<file path="src/rtl/mpu6050_axis_sequencer_if.sv">
// Handshake bundle between the axis sequencer and the single-byte I2C read master.
// master: the sequencer side; slave: the I2C read master side.
interface mpu6050_axis_sequencer_if;
  logic       i2c_start;
  logic [7:0] i2c_reg_addr;
  logic [7:0] i2c_data;
  logic       i2c_data_valid;
  logic       i2c_ready;

  modport master (
    output i2c_start,
    output i2c_reg_addr,
    input  i2c_data,
    input  i2c_data_valid,
    input  i2c_ready
  );

  modport slave (
    input  i2c_start,
    input  i2c_reg_addr,
    output i2c_data,
    output i2c_data_valid,
    output i2c_ready
  );
endinterface

</file>
<file path="src/rtl/mpu6050_axis_sequencer.sv">
// Scans six MPU6050 data registers through the I2C read master and publishes X/Y/Z atomically.
// Optional per-state watchdog enabled by defining SEQ_TIMEOUT_EN.
//
// state       | meaning
// IDLE        | scanning disabled, waiting for enable
// ISSUE       | start + register address driven, waiting for master idle
// WAIT_BUSY   | start held until the master leaves idle
// WAIT_DATA   | waiting for the rising edge of the data-valid level
// WAIT_DONE   | byte captured, waiting for the master to return to idle
// PUBLISH     | new axes visible with the one-cycle sample_valid strobe
// WAIT_PERIOD | inter-scan delay
module mpu6050_axis_sequencer #(
  parameter logic [7:0]  BASE_REG       = 8'h3B,
  parameter int unsigned PERIOD_CYCLES  = 1_000_000,
  parameter int unsigned TIMEOUT_CYCLES = 4_000_000
) (
  input  logic                               clk,
  input  logic                               reset,
  input  logic                               enable,
  mpu6050_axis_sequencer_if.master           bus,
  output logic [15:0]                        axis_x,
  output logic [15:0]                        axis_y,
  output logic [15:0]                        axis_z,
  output logic                               sample_valid,
  output logic                               busy,
  output logic                               error
);

  localparam logic [2:0] S_IDLE        = 3'd0;
  localparam logic [2:0] S_ISSUE       = 3'd1;
  localparam logic [2:0] S_WAIT_BUSY   = 3'd2;
  localparam logic [2:0] S_WAIT_DATA   = 3'd3;
  localparam logic [2:0] S_WAIT_DONE   = 3'd4;
  localparam logic [2:0] S_PUBLISH     = 3'd5;
  localparam logic [2:0] S_WAIT_PERIOD = 3'd6;

  // PUBLISH itself is the first cycle of the period, so the wait state covers PERIOD_CYCLES-1 cycles.
  localparam bit          PERIOD_SHORT = (PERIOD_CYCLES <= 1);
  localparam logic [31:0] PERIOD_LOAD  = PERIOD_SHORT ? 32'd0 : 32'(PERIOD_CYCLES - 2);
  localparam logic [31:0] TIMEOUT_LAST = 32'(TIMEOUT_CYCLES - 1);

  if (PERIOD_CYCLES == 0 || TIMEOUT_CYCLES == 0) begin : g_bad_params
    $error("PERIOD_CYCLES and TIMEOUT_CYCLES must be at least 1");
  end

  logic [2:0]  state, state_nx;
  logic [2:0]  byte_idx;
  logic [7:0]  addr_q;
  logic [47:0] byte_shift;
  logic        prev_valid;
  logic [31:0] period_cnt;
  logic        data_edge;
  logic        timeout_hit;

  assign data_edge        = bus.i2c_data_valid && !prev_valid;
  assign bus.i2c_start    = (state == S_ISSUE) || (state == S_WAIT_BUSY);
  assign bus.i2c_reg_addr = addr_q;
  assign busy             = (state != S_IDLE) && (state != S_WAIT_PERIOD);

`ifdef SEQ_TIMEOUT_EN
  logic [31:0] tcnt;
  logic        error_q;
  logic        in_wait;

  assign in_wait     = state inside {S_ISSUE, S_WAIT_BUSY, S_WAIT_DATA, S_WAIT_DONE};
  assign timeout_hit = in_wait && (tcnt == TIMEOUT_LAST);
  assign error       = error_q;
`else
  assign timeout_hit = 1'b0;
  assign error       = 1'b0;
`endif

  always_comb begin
    state_nx = state;
    case (state)
      S_IDLE:        if (enable) state_nx = S_ISSUE;
      S_ISSUE:       if (bus.i2c_ready) state_nx = S_WAIT_BUSY;
      S_WAIT_BUSY:   if (!bus.i2c_ready) state_nx = S_WAIT_DATA;
      S_WAIT_DATA:   if (data_edge) state_nx = S_WAIT_DONE;
      S_WAIT_DONE: begin
        if (bus.i2c_ready) begin
          if (byte_idx == 3'd5) state_nx = S_PUBLISH;
          else if (enable)      state_nx = S_ISSUE;
          else                  state_nx = S_IDLE;
        end
      end
      S_PUBLISH: begin
        if (!PERIOD_SHORT) state_nx = S_WAIT_PERIOD;
        else if (enable)   state_nx = S_ISSUE;
        else               state_nx = S_IDLE;
      end
      S_WAIT_PERIOD: begin
        if (!enable)              state_nx = S_IDLE;
        else if (period_cnt == 0) state_nx = S_ISSUE;
      end
      default:       state_nx = S_IDLE;
    endcase
    if (timeout_hit) state_nx = S_WAIT_PERIOD;
  end

  always_ff @(posedge clk) begin
    if (reset) begin
      state        <= S_IDLE;
      byte_idx     <= '0;
      addr_q       <= '0;
      byte_shift   <= '0;
      prev_valid   <= 1'b0;
      period_cnt   <= '0;
      axis_x       <= '0;
      axis_y       <= '0;
      axis_z       <= '0;
      sample_valid <= 1'b0;
`ifdef SEQ_TIMEOUT_EN
      tcnt         <= '0;
      error_q      <= 1'b0;
`endif
    end else begin
      state        <= state_nx;
      prev_valid   <= bus.i2c_data_valid;
      sample_valid <= 1'b0;

      if (state_nx == S_ISSUE && state != S_ISSUE) begin
        if (state == S_WAIT_DONE) begin
          byte_idx <= byte_idx + 3'd1;
          addr_q   <= BASE_REG + {5'd0, byte_idx} + 8'd1;
        end else begin
          byte_idx <= '0;
          addr_q   <= BASE_REG;
        end
      end else if (state_nx == S_IDLE) begin
        byte_idx <= '0;
      end

      // A full scan shifts in all six bytes, so stale bytes from an aborted scan never survive.
      if (state == S_WAIT_DATA && state_nx == S_WAIT_DONE)
        byte_shift <= {byte_shift[39:0], bus.i2c_data};

      if (state_nx == S_PUBLISH) begin
        axis_x       <= byte_shift[47:32];
        axis_y       <= byte_shift[31:16];
        axis_z       <= byte_shift[15:0];
        sample_valid <= 1'b1;
      end

      if (state_nx == S_WAIT_PERIOD && state != S_WAIT_PERIOD)
        period_cnt <= PERIOD_LOAD;
      else if (state == S_WAIT_PERIOD && period_cnt != 0)
        period_cnt <= period_cnt - 32'd1;

`ifdef SEQ_TIMEOUT_EN
      if (state_nx != state) tcnt <= '0;
      else if (in_wait)      tcnt <= tcnt + 32'd1;

      if (timeout_hit)               error_q <= 1'b1;
      else if (state_nx == S_PUBLISH) error_q <= 1'b0;
`endif
    end
  end

endmodule

</file>
<file path="src/flat_wrapper.sv">
// flat-port wrapper written by rule: the top's interface ports become plain ports
module mpu6050_axis_sequencer_flat 
#(
  parameter logic [7:0]  BASE_REG       = 8'h3B,
  parameter int unsigned PERIOD_CYCLES  = 1_000_000,
  parameter int unsigned TIMEOUT_CYCLES = 4_000_000
)
  (clk, reset, enable, axis_x, axis_y, axis_z, sample_valid, busy, error, bus_i2c_start, bus_i2c_reg_addr, bus_i2c_data, bus_i2c_data_valid, bus_i2c_ready);
  mpu6050_axis_sequencer_if bus_i ();
  input  logic clk;
  input  logic reset;
  input  logic enable;
  output logic [15:0] axis_x;
  output logic [15:0] axis_y;
  output logic [15:0] axis_z;
  output logic sample_valid;
  output logic busy;
  output logic error;
  output wire logic [$bits(bus_i.i2c_start)-1:0] bus_i2c_start;
  output wire logic [$bits(bus_i.i2c_reg_addr)-1:0] bus_i2c_reg_addr;
  input wire logic [$bits(bus_i.i2c_data)-1:0] bus_i2c_data;
  input wire logic [$bits(bus_i.i2c_data_valid)-1:0] bus_i2c_data_valid;
  input wire logic [$bits(bus_i.i2c_ready)-1:0] bus_i2c_ready;
  assign bus_i2c_start = bus_i.i2c_start;
  assign bus_i2c_reg_addr = bus_i.i2c_reg_addr;
  assign bus_i.i2c_data = bus_i2c_data;
  assign bus_i.i2c_data_valid = bus_i2c_data_valid;
  assign bus_i.i2c_ready = bus_i2c_ready;
  mpu6050_axis_sequencer #(.BASE_REG(BASE_REG), .PERIOD_CYCLES(PERIOD_CYCLES), .TIMEOUT_CYCLES(TIMEOUT_CYCLES)) u_core (.clk(clk), .reset(reset), .enable(enable), .bus(bus_i), .axis_x(axis_x), .axis_y(axis_y), .axis_z(axis_z), .sample_valid(sample_valid), .busy(busy), .error(error));
endmodule
</file>
<file path="config.mk">
export PLATFORM = ihp-sg13g2
export DESIGN_NAME = mpu6050_axis_sequencer_flat
export DESIGN_NICKNAME = d
export VERILOG_FILES = /design/src/rtl/mpu6050_axis_sequencer_if.sv /design/src/rtl/mpu6050_axis_sequencer.sv /design/src/flat_wrapper.sv
export SDC_FILE = /design/constraint.sdc
export NUM_CORES = 1
export LEC_CHECK = 0
export CORE_ASPECT_RATIO = 0.5
export CORE_MARGIN = 20
export CORE_UTILIZATION = 60
export DETAILED_ROUTE_END_ITERATION = 10
export DONT_BUFFER_PORTS = 1
export PLACE_DENSITY = 0.84
export SLEW_MARGIN = 0
export SYNTH_ARGS = -nofsm -noshare
export SYNTH_HDL_FRONTEND = slang
export SYNTH_SLANG_ARGS = --single-unit
</file>
<file path="constraint.sdc">
create_clock -name clk -period 3.8 [get_ports clk]
set_input_delay 0.57 -clock clk [delete_from_list [all_inputs] [get_ports clk]]
set_output_delay 0.57 -clock clk [all_outputs]
set_load 0.01 [all_outputs]
</file>
After elaboration in Yosys (flattened, before gate mapping)
Cells that the tools add are included.
- output and inout bits: 60
- register bits: 144
- input bits: 13
- word-level logic and storage cells: 61
- reductions and logical operators: 16
- muxes and demuxes: 17
- eq/ne operators: 13
- add/sub/neg operators: 4
- operator list (kind ; count):
    20-bit 2-to-1 mux ; 2
    3-bit 2-to-1 mux ; 11
    32-bit logical NOT ; 1
    32-bit nonzero test ; 1
    32-bit by 1-bit subtractor with 32-bit output, second input constant ; 1
    3-bit equality test, second input constant ; 7
    3-bit case mux with 7 select lines ; 1
    8-bit by 1-bit adder with 8-bit output, second input constant ; 1
    8-bit 2-to-1 mux ; 1
    6-bit by 3-bit adder with 7-bit output, first input constant ; 1
    3-bit by 1-bit equality test with 1-bit output, second input constant ; 2
    3-bit by 2-bit equality test with 1-bit output, second input constant ; 2
    1-bit logical AND ; 6
    3-bit logical NOT ; 2
    2-bit nonzero test ; 2
    3-bit by 1-bit adder with 3-bit output, second input constant ; 1
    3-bit by 1-bit inequality test with 1-bit output, second input constant ; 1
    3-bit inequality test, second input constant ; 1
    3-bit nonzero test ; 1
    1-bit 2-to-1 mux ; 2
    2-bit OR reduction ; 1
    1-bit logical NOT ; 1
    1-bit logical OR ; 1

Depth between registers and ports, before layout
Gate-level depths: netlist (run 1).
- depth after elaboration: 7
- depth in mapped cells: 11
- mapped depth without buffers: 6

Least setup slack after synthesis (run 1)
OpenSTA, ideal clock, no wires.
- path type: input to register
- from: input port bus_i2c_data_valid
- to: register u_core.addr_q[5], in the netlist u_core.bus.i2c_reg_addr[5]
- path buffers: 2
- library setup time: 0.122 ns
- data required time: 3.678 ns
- cell stages on the path: 8
- arrival: 1.403 ns
- slack: 2.275 ns
- cell sequence: nand3b_1 and3_1 o21ai_1 and4_1 buf_4 or3_1 buf_4 mux2_1
- cells in the longest elaborated chain, start to end: 5
- ends and longest elaborated chain (element ; line ; RTL):
    start, declared ; flat_wrapper.sv:22 ; input wire logic [$bits(bus_i.i2c_data_valid)-1:0] bus_i2c_data_valid;
    1-bit logical AND ; mpu6050_axis_sequencer.sv:55 ; assign data_edge = bus.i2c_data_valid && !prev_valid;
    3-bit 2-to-1 mux ; mpu6050_axis_sequencer.sv:79 ; S_WAIT_DATA: if (data_edge) state_nx = S_WAIT_DONE;
    3-bit case mux with 7 select lines ; mpu6050_axis_sequencer.sv:75 ; case (state)
    3-bit by 1-bit equality test with 1-bit output ; mpu6050_axis_sequencer.sv:122 ; if (state_nx == S_ISSUE && state != S_ISSUE) begin
    1-bit logical AND ; mpu6050_axis_sequencer.sv:122 ;
    end signal, assigned ; mpu6050_axis_sequencer.sv:125 ; addr_q <= BASE_REG + {5'd0, byte_idx} + 8'd1;
    end, declared ; mpu6050_axis_sequencer.sv:48 ; logic [7:0] addr_q;
Every way passes these cells.
A chain may end at the register's enable or synchronous reset.

Final worst setup path (run 1)
- from: register u_core.state[0]
- to: register u_core.axis_z[13]
- cells in the longest elaborated chain, start to end: 4
- elaborated cells on any way between the ends: 16
- those cells by class: eq/ne (7); mux (8); reduce/logical (1)
- ends and longest elaborated chain (element ; line ; RTL):
    start, declared ; mpu6050_axis_sequencer.sv:46 ; logic [2:0] state, state_nx;
    start signal, assigned ; mpu6050_axis_sequencer.sv:118 ; state <= state_nx;
    3-bit 2-to-1 mux ; mpu6050_axis_sequencer.sv:94 ; else if (period_cnt == 0) state_nx = S_ISSUE;
    3-bit 2-to-1 mux ; mpu6050_axis_sequencer.sv:93 ; if (!enable) state_nx = S_IDLE;
    3-bit case mux with 7 select lines * ; mpu6050_axis_sequencer.sv:75 ;
    3-bit equality test * ; mpu6050_axis_sequencer.sv:138 ; if (state_nx == S_PUBLISH) begin
    end signal, assigned ; mpu6050_axis_sequencer.sv:141 ; axis_z <= byte_shift[15:0];
    end, declared ; mpu6050_axis_sequencer.sv:23 ; output logic [15:0] axis_z,
Mark *: on every way between the ends. The rest lies on a longest branch, timed or not.

==> impl_metrics.py, run 1 <==
metrics = {
    "clocking": {
        "clock_path_buffers": 3,
        "post-cts-setup-buffer-count": 0,
        "cts_tree": "built",
        "cts_hold_buffers": 0,
        "htree_levels": 5,
        "clock-sinks": 141,
        "clkLatencyLatePin_ns": 0.37,
        "clk_pin_slew_ns": 0.02,
        "post_cts_resize_count": 0,
        "numCtsBuffers": 49,
        "cts_root_buf": "buf_8",
    },
    "grt": {
        "grt_pass1_wl_mm": 35.3,
        "grt_overflow": 0,
        "grt_max_degree": 130,
        "antenna_found_initial": 0,
        "grt_usage_pct": 8.75,
        "grt_pass1_vias": 5341,
    },
    "drt": {
        "dr.first_iter.drc_count": 389,
        "num_vias": 5422,
        "wl_mm": 22.4,
        "drt-wirelength-per-cell_um": 24.5,
        "avgViaCountPerCell": 5.95,
        "antenna_left": 0,
        "drt_pass1_iterations": 4,
        "drcViolationCount": 0,
    },
    "setup_path": {
        "worst-setup-path-type": "reg -> reg",
        "crit_fanout": 8,
        "worstPathRequired_ns": 4.03,
        "cp_common_cell": "buf_1",
        "cp_slowest_cell": "dfrbpq_1",
        "max_stage_delay_ns": 0.22,
        "cp.depth": 11,
        "start_kind": "flip-flop",
        "ff2ff_path_depth": 11,
        "end_kind": "flip-flop",
        "path_cells": "buf_1 -> inv_1 -> nor2_1 -> and3_1 -> buf_1 -> a21o_1 -> buf_1 -> buf_1 -> buf_1 -> nand3_1 -> a21oi_1",
        "cp_data_arrival_time_ns": 2.43,
        "critPathTopFamily": "buffers and inverters",
        "worst-path-buf-inv": 6,
        "reg2reg_slack_ns": 1.60,
    },
    "sta": {
        "finClkSkew_ns": 0.00972,
        "slew_headroom_pct": 87.9,
        "drv_fanout": 1,
        "setup_viol": 0,
        "fin_tns_setup_ns": 0,
        "worst_slew_pin_slew_ns": 0.303,
        "period_share_pct": 58.0,
        "fin_crit_ns": 2.20,
        "hold_viol": 0,
        "max_clock_freq_ghz": 0.454,
        "rsz0062_at_grt": "no",
        "slew_viol_final": 0,
    },
    "power_and_ir_drop": {
        "power.leakage_nw": 368,
        "peakVddDrop_mv": 3.09,
        "power_density_nw_per_um2": 269,
    },
    "floorplan": {
        "die_w_um": 241,
        "core.rowCount": 25,
        "initial_utilization_pct": 64.1,
        "dieArea_um2": 34000,
        "tap-cell-count": 0,
        "io_pins": 73,
        "die_y_um": 141,
        "coreArea_um2": 19000,
    },
    "yosys": {
        "synth.distinct_cells": 32,
        "syn_area_um2": 12200,
        "yosysWarnings": 1,
        "synth_cells": 723,
        "synth_seq_cells": 141,
        "synth_common_cells": "dfrbpq_1, a21oi_1, nand2_1",
        "synth.largest_area_cell": "dfrbpq_1",
        "synth_most_common_cell": "dfrbpq_1",
        "yosys_most_used_dff": "dfrbpq_1",
        "synth.avg_cell_area_um2": 16.8,
        "synthTopCellsByArea": "dfrbpq_1, a21oi_1, nand2_1",
        "synth_top_area_share_pct": 56.7,
        "yosysSeqAreaShare_pct": 56.7,
    },
    "hold_path": {
        "hold_path_class": "in -> reg",
        "hold_path_depth": 1,
    },
    "cells_and_area": {
        "drive_above_1_share_pct": 5.81,
        "fillCellCount": 772,
        "antenna_cells": 0,
        "finalNetCount": 914,
        "syn2layout_area_growth_pct": 19.9,
        "stdcell_area_um2": 14600,
    },
    "place": {
        "gp_congestion": 0.508,
        "io_buffers": 0,
        "place_hpwl_mm": 15.5,
        "placed_area_um2": 13000,
    },
    "outcome": {
        "failed_checks": "max-fanout violations",
        "outcome": "complete, but fails checks",
    },
    "run": {
        "maxCapViolCount": 0,
    },
}
==> worst reg2reg max path, delay by kind of cell (launching register included) <==
family	cells	stage delay [ns]
buf+inv	6	1.06
simple gates	3	0.51
flops	1	0.22
compound gates	2	0.26
==> registers in the layout (all words and copies together) (netlist names), 3 cells and up <==
signal                   flops
u_core.byte_idx              3
u_core.axis_y               16
u_core.axis_x               16
u_core.byte_shift           48
u_core.axis_z               16
u_core.period_cnt           32
u_core.state                 3
u_core.bus.i2c_reg_addr      5
==> cells in the final DEF (no fill, tap or decap), types with 3 or more instances in the layout <==
| cell | count |
|---|---|
| tiehi | 141 |
| nand4_1 | 4 |
| mux2_1 | 6 |
| buf_16 | 16 |
| nand3_1 | 54 |
| or2_1 | 7 |
| xnor2_1 | 17 |
| nand3b_1 | 3 |
| buf_8 | 33 |
| or3_1 | 6 |
| nand2b_1 | 6 |
| o21ai_1 | 67 |
| nor4_1 | 9 |
| nand2_1 | 112 |
| a21oi_1 | 124 |
| and4_1 | 3 |
| and3_1 | 5 |
| buf_1 | 54 |
| or4_1 | 4 |
| nor4_2 | 4 |
| nor2_1 | 31 |
| dfrbpq_1 | 141 |
| inv_1 | 24 |
| nor3_1 | 17 |
| a21o_1 | 3 |
| nor2b_1 | 13 |
==> logic make-up (layout without fill, tap and decap cells) <==
logic type	after synthesis	after routing	synth area share, %
AOI/OAI and AO/OA	197	197	14.9
xor gates and xnor gates	18	18	2.15
buffers and inverters	79	127	5.16
DFF	141	141	56.7
muxes	6	6	0.894
other	2	143	0.119
and+or+nand+nor	280	280	20.1
==> power by group <==
part | switching (W) | internal [W]
clock network | 0.000538 | 0.00126
logic | 0.0000794 | 0.0000271
registers | 0.00000723 | 0.00202
==> stage by stage <==
step	hold slack [ns]	util, %	cells	setup slack, ns	power [W]
after global routing	0.290	76.8	912	1.45	0.00403
after CTS	0.290	76.8	912	1.65	0.00393
after floorplan	0.257	-	864	2.28	0.00215
final	0.278	76.8	912	1.60	0.00393
after global placement	0.267	68.5	850	1.70	0.00214
after detailed placement	0.291	68.5	850	1.64	0.00215
==> path summary, 6_finish.rpt <==
| path | start | to |
|---|---|---|
| max | u_core.state[0] | u_core.axis_z[13] |
| min | reset | u_core.period_cnt[5] |
| max reg2reg | u_core.state[0] | u_core.axis_z[13] |
| min reg2reg | u_core.byte_shift[42] | u_core.byte_shift[42] |
==> cell type report <==
type	count	area, µm²	area share (%)
Sequential cell	141	6910	47.3
Clock buffer	49	1500	10.3
Tie cell	143	1040	7.11
Clock inverter	13	70.8	0.485
Inverter	11	59.9	0.410
Timing Repair Buffer	54	392	2.68
Multi-Input combinational cell	501	4620	31.7
==> metal layers <==
metal	wire length [µm]	part of all wire (%)	up-vias	global-route usage, %
Metal5	0	0	-	0
Metal4	444	2.0	0	0
Metal3	9190	41	114	13.2
Metal2	12700	57	2482	23.0
Metal1	-	-	2826	-
(Power assumes the default switching activity.)
==> inputs of run 2 (changes only) <==
Clock period 3.8 ns to 2.3 ns, I/O delays scaled along.
==> run 2 against run 1 <==
- the run still ends with max-fanout violations unresolved
- die area unchanged
- count of clock-buffer cells in the layout did not move
- sequential share of layout area fell by 0.053 points
- utilization is 0.086 points higher
- flip-flop and latch count stayed put
- maximum frequency grew 19%
- via count is 4.5% higher
- combinational power rose by 73%
- power rose by 65%
- clock skew barely moved
- worst setup slack got worse by 1.2 ns
==> impl_metrics.py, run 2 (same netlist as run 1, synthesis figures left out) <==
metrics = {
    "floorplan": {
        "dieArea_um2": 34000,
        "io_pins": 73,
        "core.rowCount": 25,
        "initial_utilization_pct": 64.1,
        "coreArea_um2": 19000,
        "die_y_um": 141,
        "tap-cell-count": 0,
        "die_w_um": 241,
    },
    "setup_path": {
        "cp_slowest_cell": "nand4_1",
        "end_kind": "flip-flop",
        "max_stage_delay_ns": 0.42,
        "crit_start": "u_core.state[1]",
        "reg2reg_slack_ns": 0.45,
        "r2r-end": "u_core.axis_z[14]",
        "crit_fanout": 8,
        "path_cells": "buf_1 -> nand3b_1 -> and3_1 -> o21ai_1 -> nand4_1 -> buf_1 -> buf_1 -> nand3_1 -> a21oi_1",
        "r2r_start": "u_core.state[1]",
        "cp-endpoint": "u_core.axis_z[14]",
        "worst-setup-path-type": "reg -> reg",
        "cp_data_arrival_time_ns": 2.09,
        "start_kind": "flip-flop",
        "cp_common_cell": "buf_1",
        "ff2ff_path_depth": 9,
        "worstPathRequired_ns": 2.54,
    },
    "place": {
        "io_buffers": 0,
        "gp_congestion": 0.510,
        "pre_cts_slack_ns": 0.517,
        "place_hpwl_mm": 16.0,
    },
    "cells_and_area": {
        "finalNetCount": 916,
        "multi_input_area_um2": 4620,
        "antenna_cells": 0,
        "syn2layout_area_growth_pct": 20.0,
        "reg_top3": "u_core.byte_shift (48), u_core.period_cnt (32)",
        "fillCellCount": 753,
        "ff_latch_area_um2": 6910,
        "largest_register_ffs": 48,
        "layout_common_cells": "dfrbpq_1, tiehi, a21oi_1",
        "postLayoutCoreUtil_pct": 76.9,
        "regMostFlops": "u_core.byte_shift",
        "drive_above_1_share_pct": 5.91,
    },
    "run": {
        "maxCapViolCount": 0,
    },
    "clocking": {
        "cts_root_buf": "buf_8",
        "numCtsBuffers": 49,
        "post-cts-setup-buffer-count": 0,
        "post_cts_resize_count": 0,
        "cts_hold_buffers": 0,
        "htree_levels": 5,
        "clk_pin_slew_ns": 0.02,
        "cts_tree": "built",
        "clock_path_buffers": 3,
        "clock-sinks": 141,
        "clkLatencyLatePin_ns": 0.37,
    },
    "sta": {
        "setup_viol": 0,
        "drv_fanout": 1,
        "worst_slew_pin_slew_ns": 0.478,
        "hold_viol": 0,
        "fin_crit_ns": 1.85,
        "max_clock_freq_ghz": 0.540,
        "period_share_pct": 80.6,
        "rsz0062_at_grt": "no",
        "slew_viol_final": 0,
        "slew_headroom_pct": 80.9,
        "finClkSkew_ns": 0.00995,
        "holdWs_ns": 0.0425,
        "timing.final.ws_setup_ns": 0.447,
        "fin_tns_setup_ns": 0,
    },
    "grt": {
        "grt_overflow": 0,
        "grt_pass1_wl_mm": 36.4,
        "grt_max_degree": 130,
        "antenna_found_initial": 0,
        "grt_pass1_vias": 5598,
        "grt_usage_pct": 9.11,
    },
    "power_and_ir_drop": {
        "power_density_nw_per_um2": 445,
        "peakVddDrop_mv": 6.44,
        "power.leakage_nw": 370,
    },
    "drt": {
        "wl_mm": 23.2,
        "drt_pass1_iterations": 5,
        "drt-wirelength-per-cell_um": 25.4,
        "antenna_left": 0,
        "drcViolationCount": 0,
        "avgViaCountPerCell": 6.20,
        "wl_metal3_mm": 9.45,
        "dr.first_iter.drc_count": 382,
        "metal2Wirelength_mm": 12.4,
        "wl_metal4_mm": 1.36,
        "num_vias": 5664,
    },
    "hold_path": {
        "hold_path_class": "in -> reg",
    },
    "outcome": {
        "outcome": "complete, but fails checks",
        "failed_checks": "max-fanout violations",
    },
}
==> run 2: worst min path at each step <==
stage                                     start                     to  slack [ns]  depth (start not counted)
after floorplan           u_core.period_cnt[31]  u_core.period_cnt[31]        0.26                          2
after CTS                                 reset   u_core.period_cnt[9]        0.06                          1
after global routing                      reset   u_core.period_cnt[9]        0.04                          1
final                                     reset   u_core.period_cnt[9]        0.04                          1
after detailed placement  u_core.period_cnt[31]  u_core.period_cnt[31]        0.28                          2
after global placement    u_core.period_cnt[31]  u_core.period_cnt[31]        0.27                          2
==> run 2: report_power, final <==
part	switching (W)	internal [W]	total, W
Combinational	0.000136	0.0000464	0.000183
Clock	0.000888	0.00208	0.00296
Sequential	0.0000131	0.00334	0.00336
Total	0.00104	0.00546	0.00650
==> run 2: area by class of cell <==
class                      instances  share of cell area (%)
clock inverter                    13                   0.484
multi-input combinational        501                    31.6
sequential                       141                    47.3
timing repair buffer              56                    2.79
tie                              143                    7.10
clock buffer                      49                    10.3
inverter                          11                   0.410
==> run 2: per-layer routing <==
metal | vias to the layer above | track usage, % | part of all wire, %
Metal4 | 4 | 0.564 | 5.9
Metal1 | 2828 | - | -
Metal3 | 226 | 13.3 | 41
Metal5 | - | 0 | 0.035
Metal2 | 2606 | 23.9 | 53
==> run 2: stage by stage <==
stage	total power, W	area, µm²	instances
final	0.00650	14600	914
after global routing	0.00666	14600	914
after CTS	0.00651	14600	914
after detailed placement	0.00355	13000	852
after global placement	0.00355	13000	852
after floorplan	0.00355	13200	864
==> run 2: worst max-delay path, delay by kind of cell (launching register included) <==
family                 cells  cell delay (ns)
and+or+nand+nor            4             0.70
buffers and inverters      3             0.60
AOI/OAI and AO/OA          2             0.19
DFF                        1             0.25
==> inputs of run 3 (changes only) <==
Settings changed: CORE_UTILIZATION 60 to 56, PLACE_DENSITY 0.84 to 0.82.
Clock period 2.3 ns to 1.5 ns, I/O delays scaled along.
==> run 3 against run 2 <==
- the run ends with negative hold slack, max-fanout violations unresolved
- clock power is 56% higher
- power is 58% higher
- first-iteration DRC count up 71%
==> impl_metrics.py, run 3 (same netlist as run 1, synthesis figures left out) <==
metrics = {
    "drt": {
        "avgViaCountPerCell": 6.51,
        "drcViolationCount": 0,
        "antenna_left": 0,
        "dr.first_iter.drc_count": 654,
        "drt_pass1_iterations": 5,
        "wl_mm": 29.0,
        "num_vias": 6380,
        "drt-wirelength-per-cell_um": 29.6,
    },
    "place": {
        "place_hpwl_mm": 16.8,
        "gp_congestion": 0.504,
        "pre_cts_slack_ns": -0.280,
        "io_buffers": 0,
    },
    "power_and_ir_drop": {
        "intPower_w": 0.00853,
        "power.switching_w": 0.00171,
        "power.leakage_nw": 432,
        "peakVddDrop_mv": 14.8,
        "combPwrFrac_pct": 4.6,
        "sw_frac_of_total_pct": 16.7,
        "power_w": 0.0102,
        "power_density_nw_per_um2": 654,
        "p_seq_share_pct": 50.2,
        "clockPowerShare_pct": 45.1,
    },
    "floorplan": {
        "initial_utilization_pct": 59.5,
        "die_w_um": 249,
        "coreArea_um2": 20500,
        "tap-cell-count": 0,
        "die_y_um": 144,
        "io_pins": 73,
        "dieArea_um2": 35900,
        "core.rowCount": 26,
    },
    "cells_and_area": {
        "layout_common_cells": "tiehi, dfrbpq_1, a21oi_1",
        "fillCellCount": 740,
        "largest_register_ffs": 48,
        "reg_top3": "u_core.byte_shift (48), u_core.period_cnt (32)",
        "multi_input_area_um2": 4700,
        "syn2layout_area_growth_pct": 28.7,
        "antenna_cells": 0,
        "postLayoutCoreUtil_pct": 76.6,
        "drive_above_1_share_pct": 11.3,
        "finalNetCount": 982,
        "ff_latch_area_um2": 6920,
        "regMostFlops": "u_core.byte_shift",
        "layout_commonest_cell": "tiehi",
    },
    "setup_path": {
        "end_kind": "flip-flop",
        "cp_data_arrival_time_ns": 1.73,
        "crit_fanout": 8,
        "worstPathRequired_ns": 1.74,
        "reg2reg_slack_ns": 0.003,
        "worst-setup-path-type": "reg -> reg",
        "start_kind": "flip-flop",
    },
    "outcome": {
        "failed_checks": "negative hold slack, max-fanout violations",
        "outcome": "complete, but fails checks",
    },
    "grt": {
        "grt_pass1_wl_mm": 40.7,
        "grt_usage_pct": 9.56,
        "grt_max_degree": 130,
        "grt_overflow": 0,
        "grt_pass1_vias": 5929,
        "antenna_found_initial": 0,
    },
    "clocking": {
        "clock-sinks": 141,
        "clkLatencyLatePin_ns": 0.38,
        "clk_pin_slew_ns": 0.03,
        "cts_root_buf": "buf_8",
        "clock_path_buffers": 3,
        "htree_levels": 5,
        "cts_tree": "built",
        "numCtsBuffers": 49,
    },
    "sta": {
        "fin_tns_setup_ns": 0,
        "max_clock_freq_ghz": 0.668,
        "slew_headroom_pct": 78.8,
        "holdWs_ns": -0.0655,
        "worst_slew_pin_slew_ns": 0.530,
        "slew_viol_final": 0,
        "fin_crit_ns": 1.50,
        "rsz0062_at_grt": "yes",
        "setup_viol": 0,
        "timing.final.ws_setup_ns": 0.00299,
        "finClkSkew_ns": 0.0177,
        "drv_fanout": 2,
        "period_share_pct": 99.8,
        "hold_viol": 89,
    },
    "run": {
        "maxCapViolCount": 0,
    },
    "hold_path": {
        "hold_path_class": "in -> reg",
    },
}
-- run 3: final timing paths --
check | start | to | cells past startpoint
worst max-delay path | u_core.state[0] | u_core.axis_z[9] | 9
worst min-delay path | reset | u_core.axis_y[11] | 1
worst max register to register | u_core.state[0] | u_core.axis_z[9] | 9
worst min register to register | u_core.period_cnt[31] | u_core.period_cnt[31] | 2
-- run 3: layout make-up --
class	instances	area share, %
Clock buffer	49	9.60
Multi-Input combinational cell	501	30.0
Timing Repair Buffer	122	8.82
Inverter	11	0.382
Tie cell	143	6.62
Clock inverter	13	0.451
Sequential cell	141	44.1
-- run 3: power by group through the flow --
stage | Combinational, W | Sequential [W] | Clock (W)
floorplan | 0.000262 | 0.00518 | 0
global placement | 0.000315 | 0.00519 | 0
global route | 0.000505 | 0.00514 | 0.00480
detailed placement | 0.000321 | 0.00519 | 0
CTS | 0.000348 | 0.00514 | 0.00458
finish | 0.000476 | 0.00514 | 0.00462
-- run 3: per-stage QoR --
step	instances	area (µm²)
finish	980	15700
global route	980	15700
floorplan	864	13200
global placement	894	13500
CTS	973	15300
detailed placement	896	13500
-- run 3: critical path: stages (launching register included) --
cell	delay [ns]
dfrbpq_2	0.22
inv_1	0.08
nor2_1	0.11
and3_1	0.20
a21o_2	0.14
buf_8	0.10
buf_2	0.14
buf_2	0.16
nand3_1	0.12
a21oi_1	0.10
-- run 3: repair_timing --
action | in CTS | in global routing
hold endpoints to repair | 59 | 22
pin swaps | 5 | 23
hold buffers | 11 | 1
setup buffers | 5 | 6
gates resized for setup | 8 | 43
endpoints found under the setup margin | 56 | 115
-- run 3: per-layer routing --
layer | wire length (µm) | up-vias | track usage (%)
Metal1 | - | 2968 | -
Metal2 | 15300 | 3030 | 25.4
Metal3 | 11300 | 369 | 13.6
Metal4 | 2320 | 13 | 0.520
Metal5 | 101 | - | 0
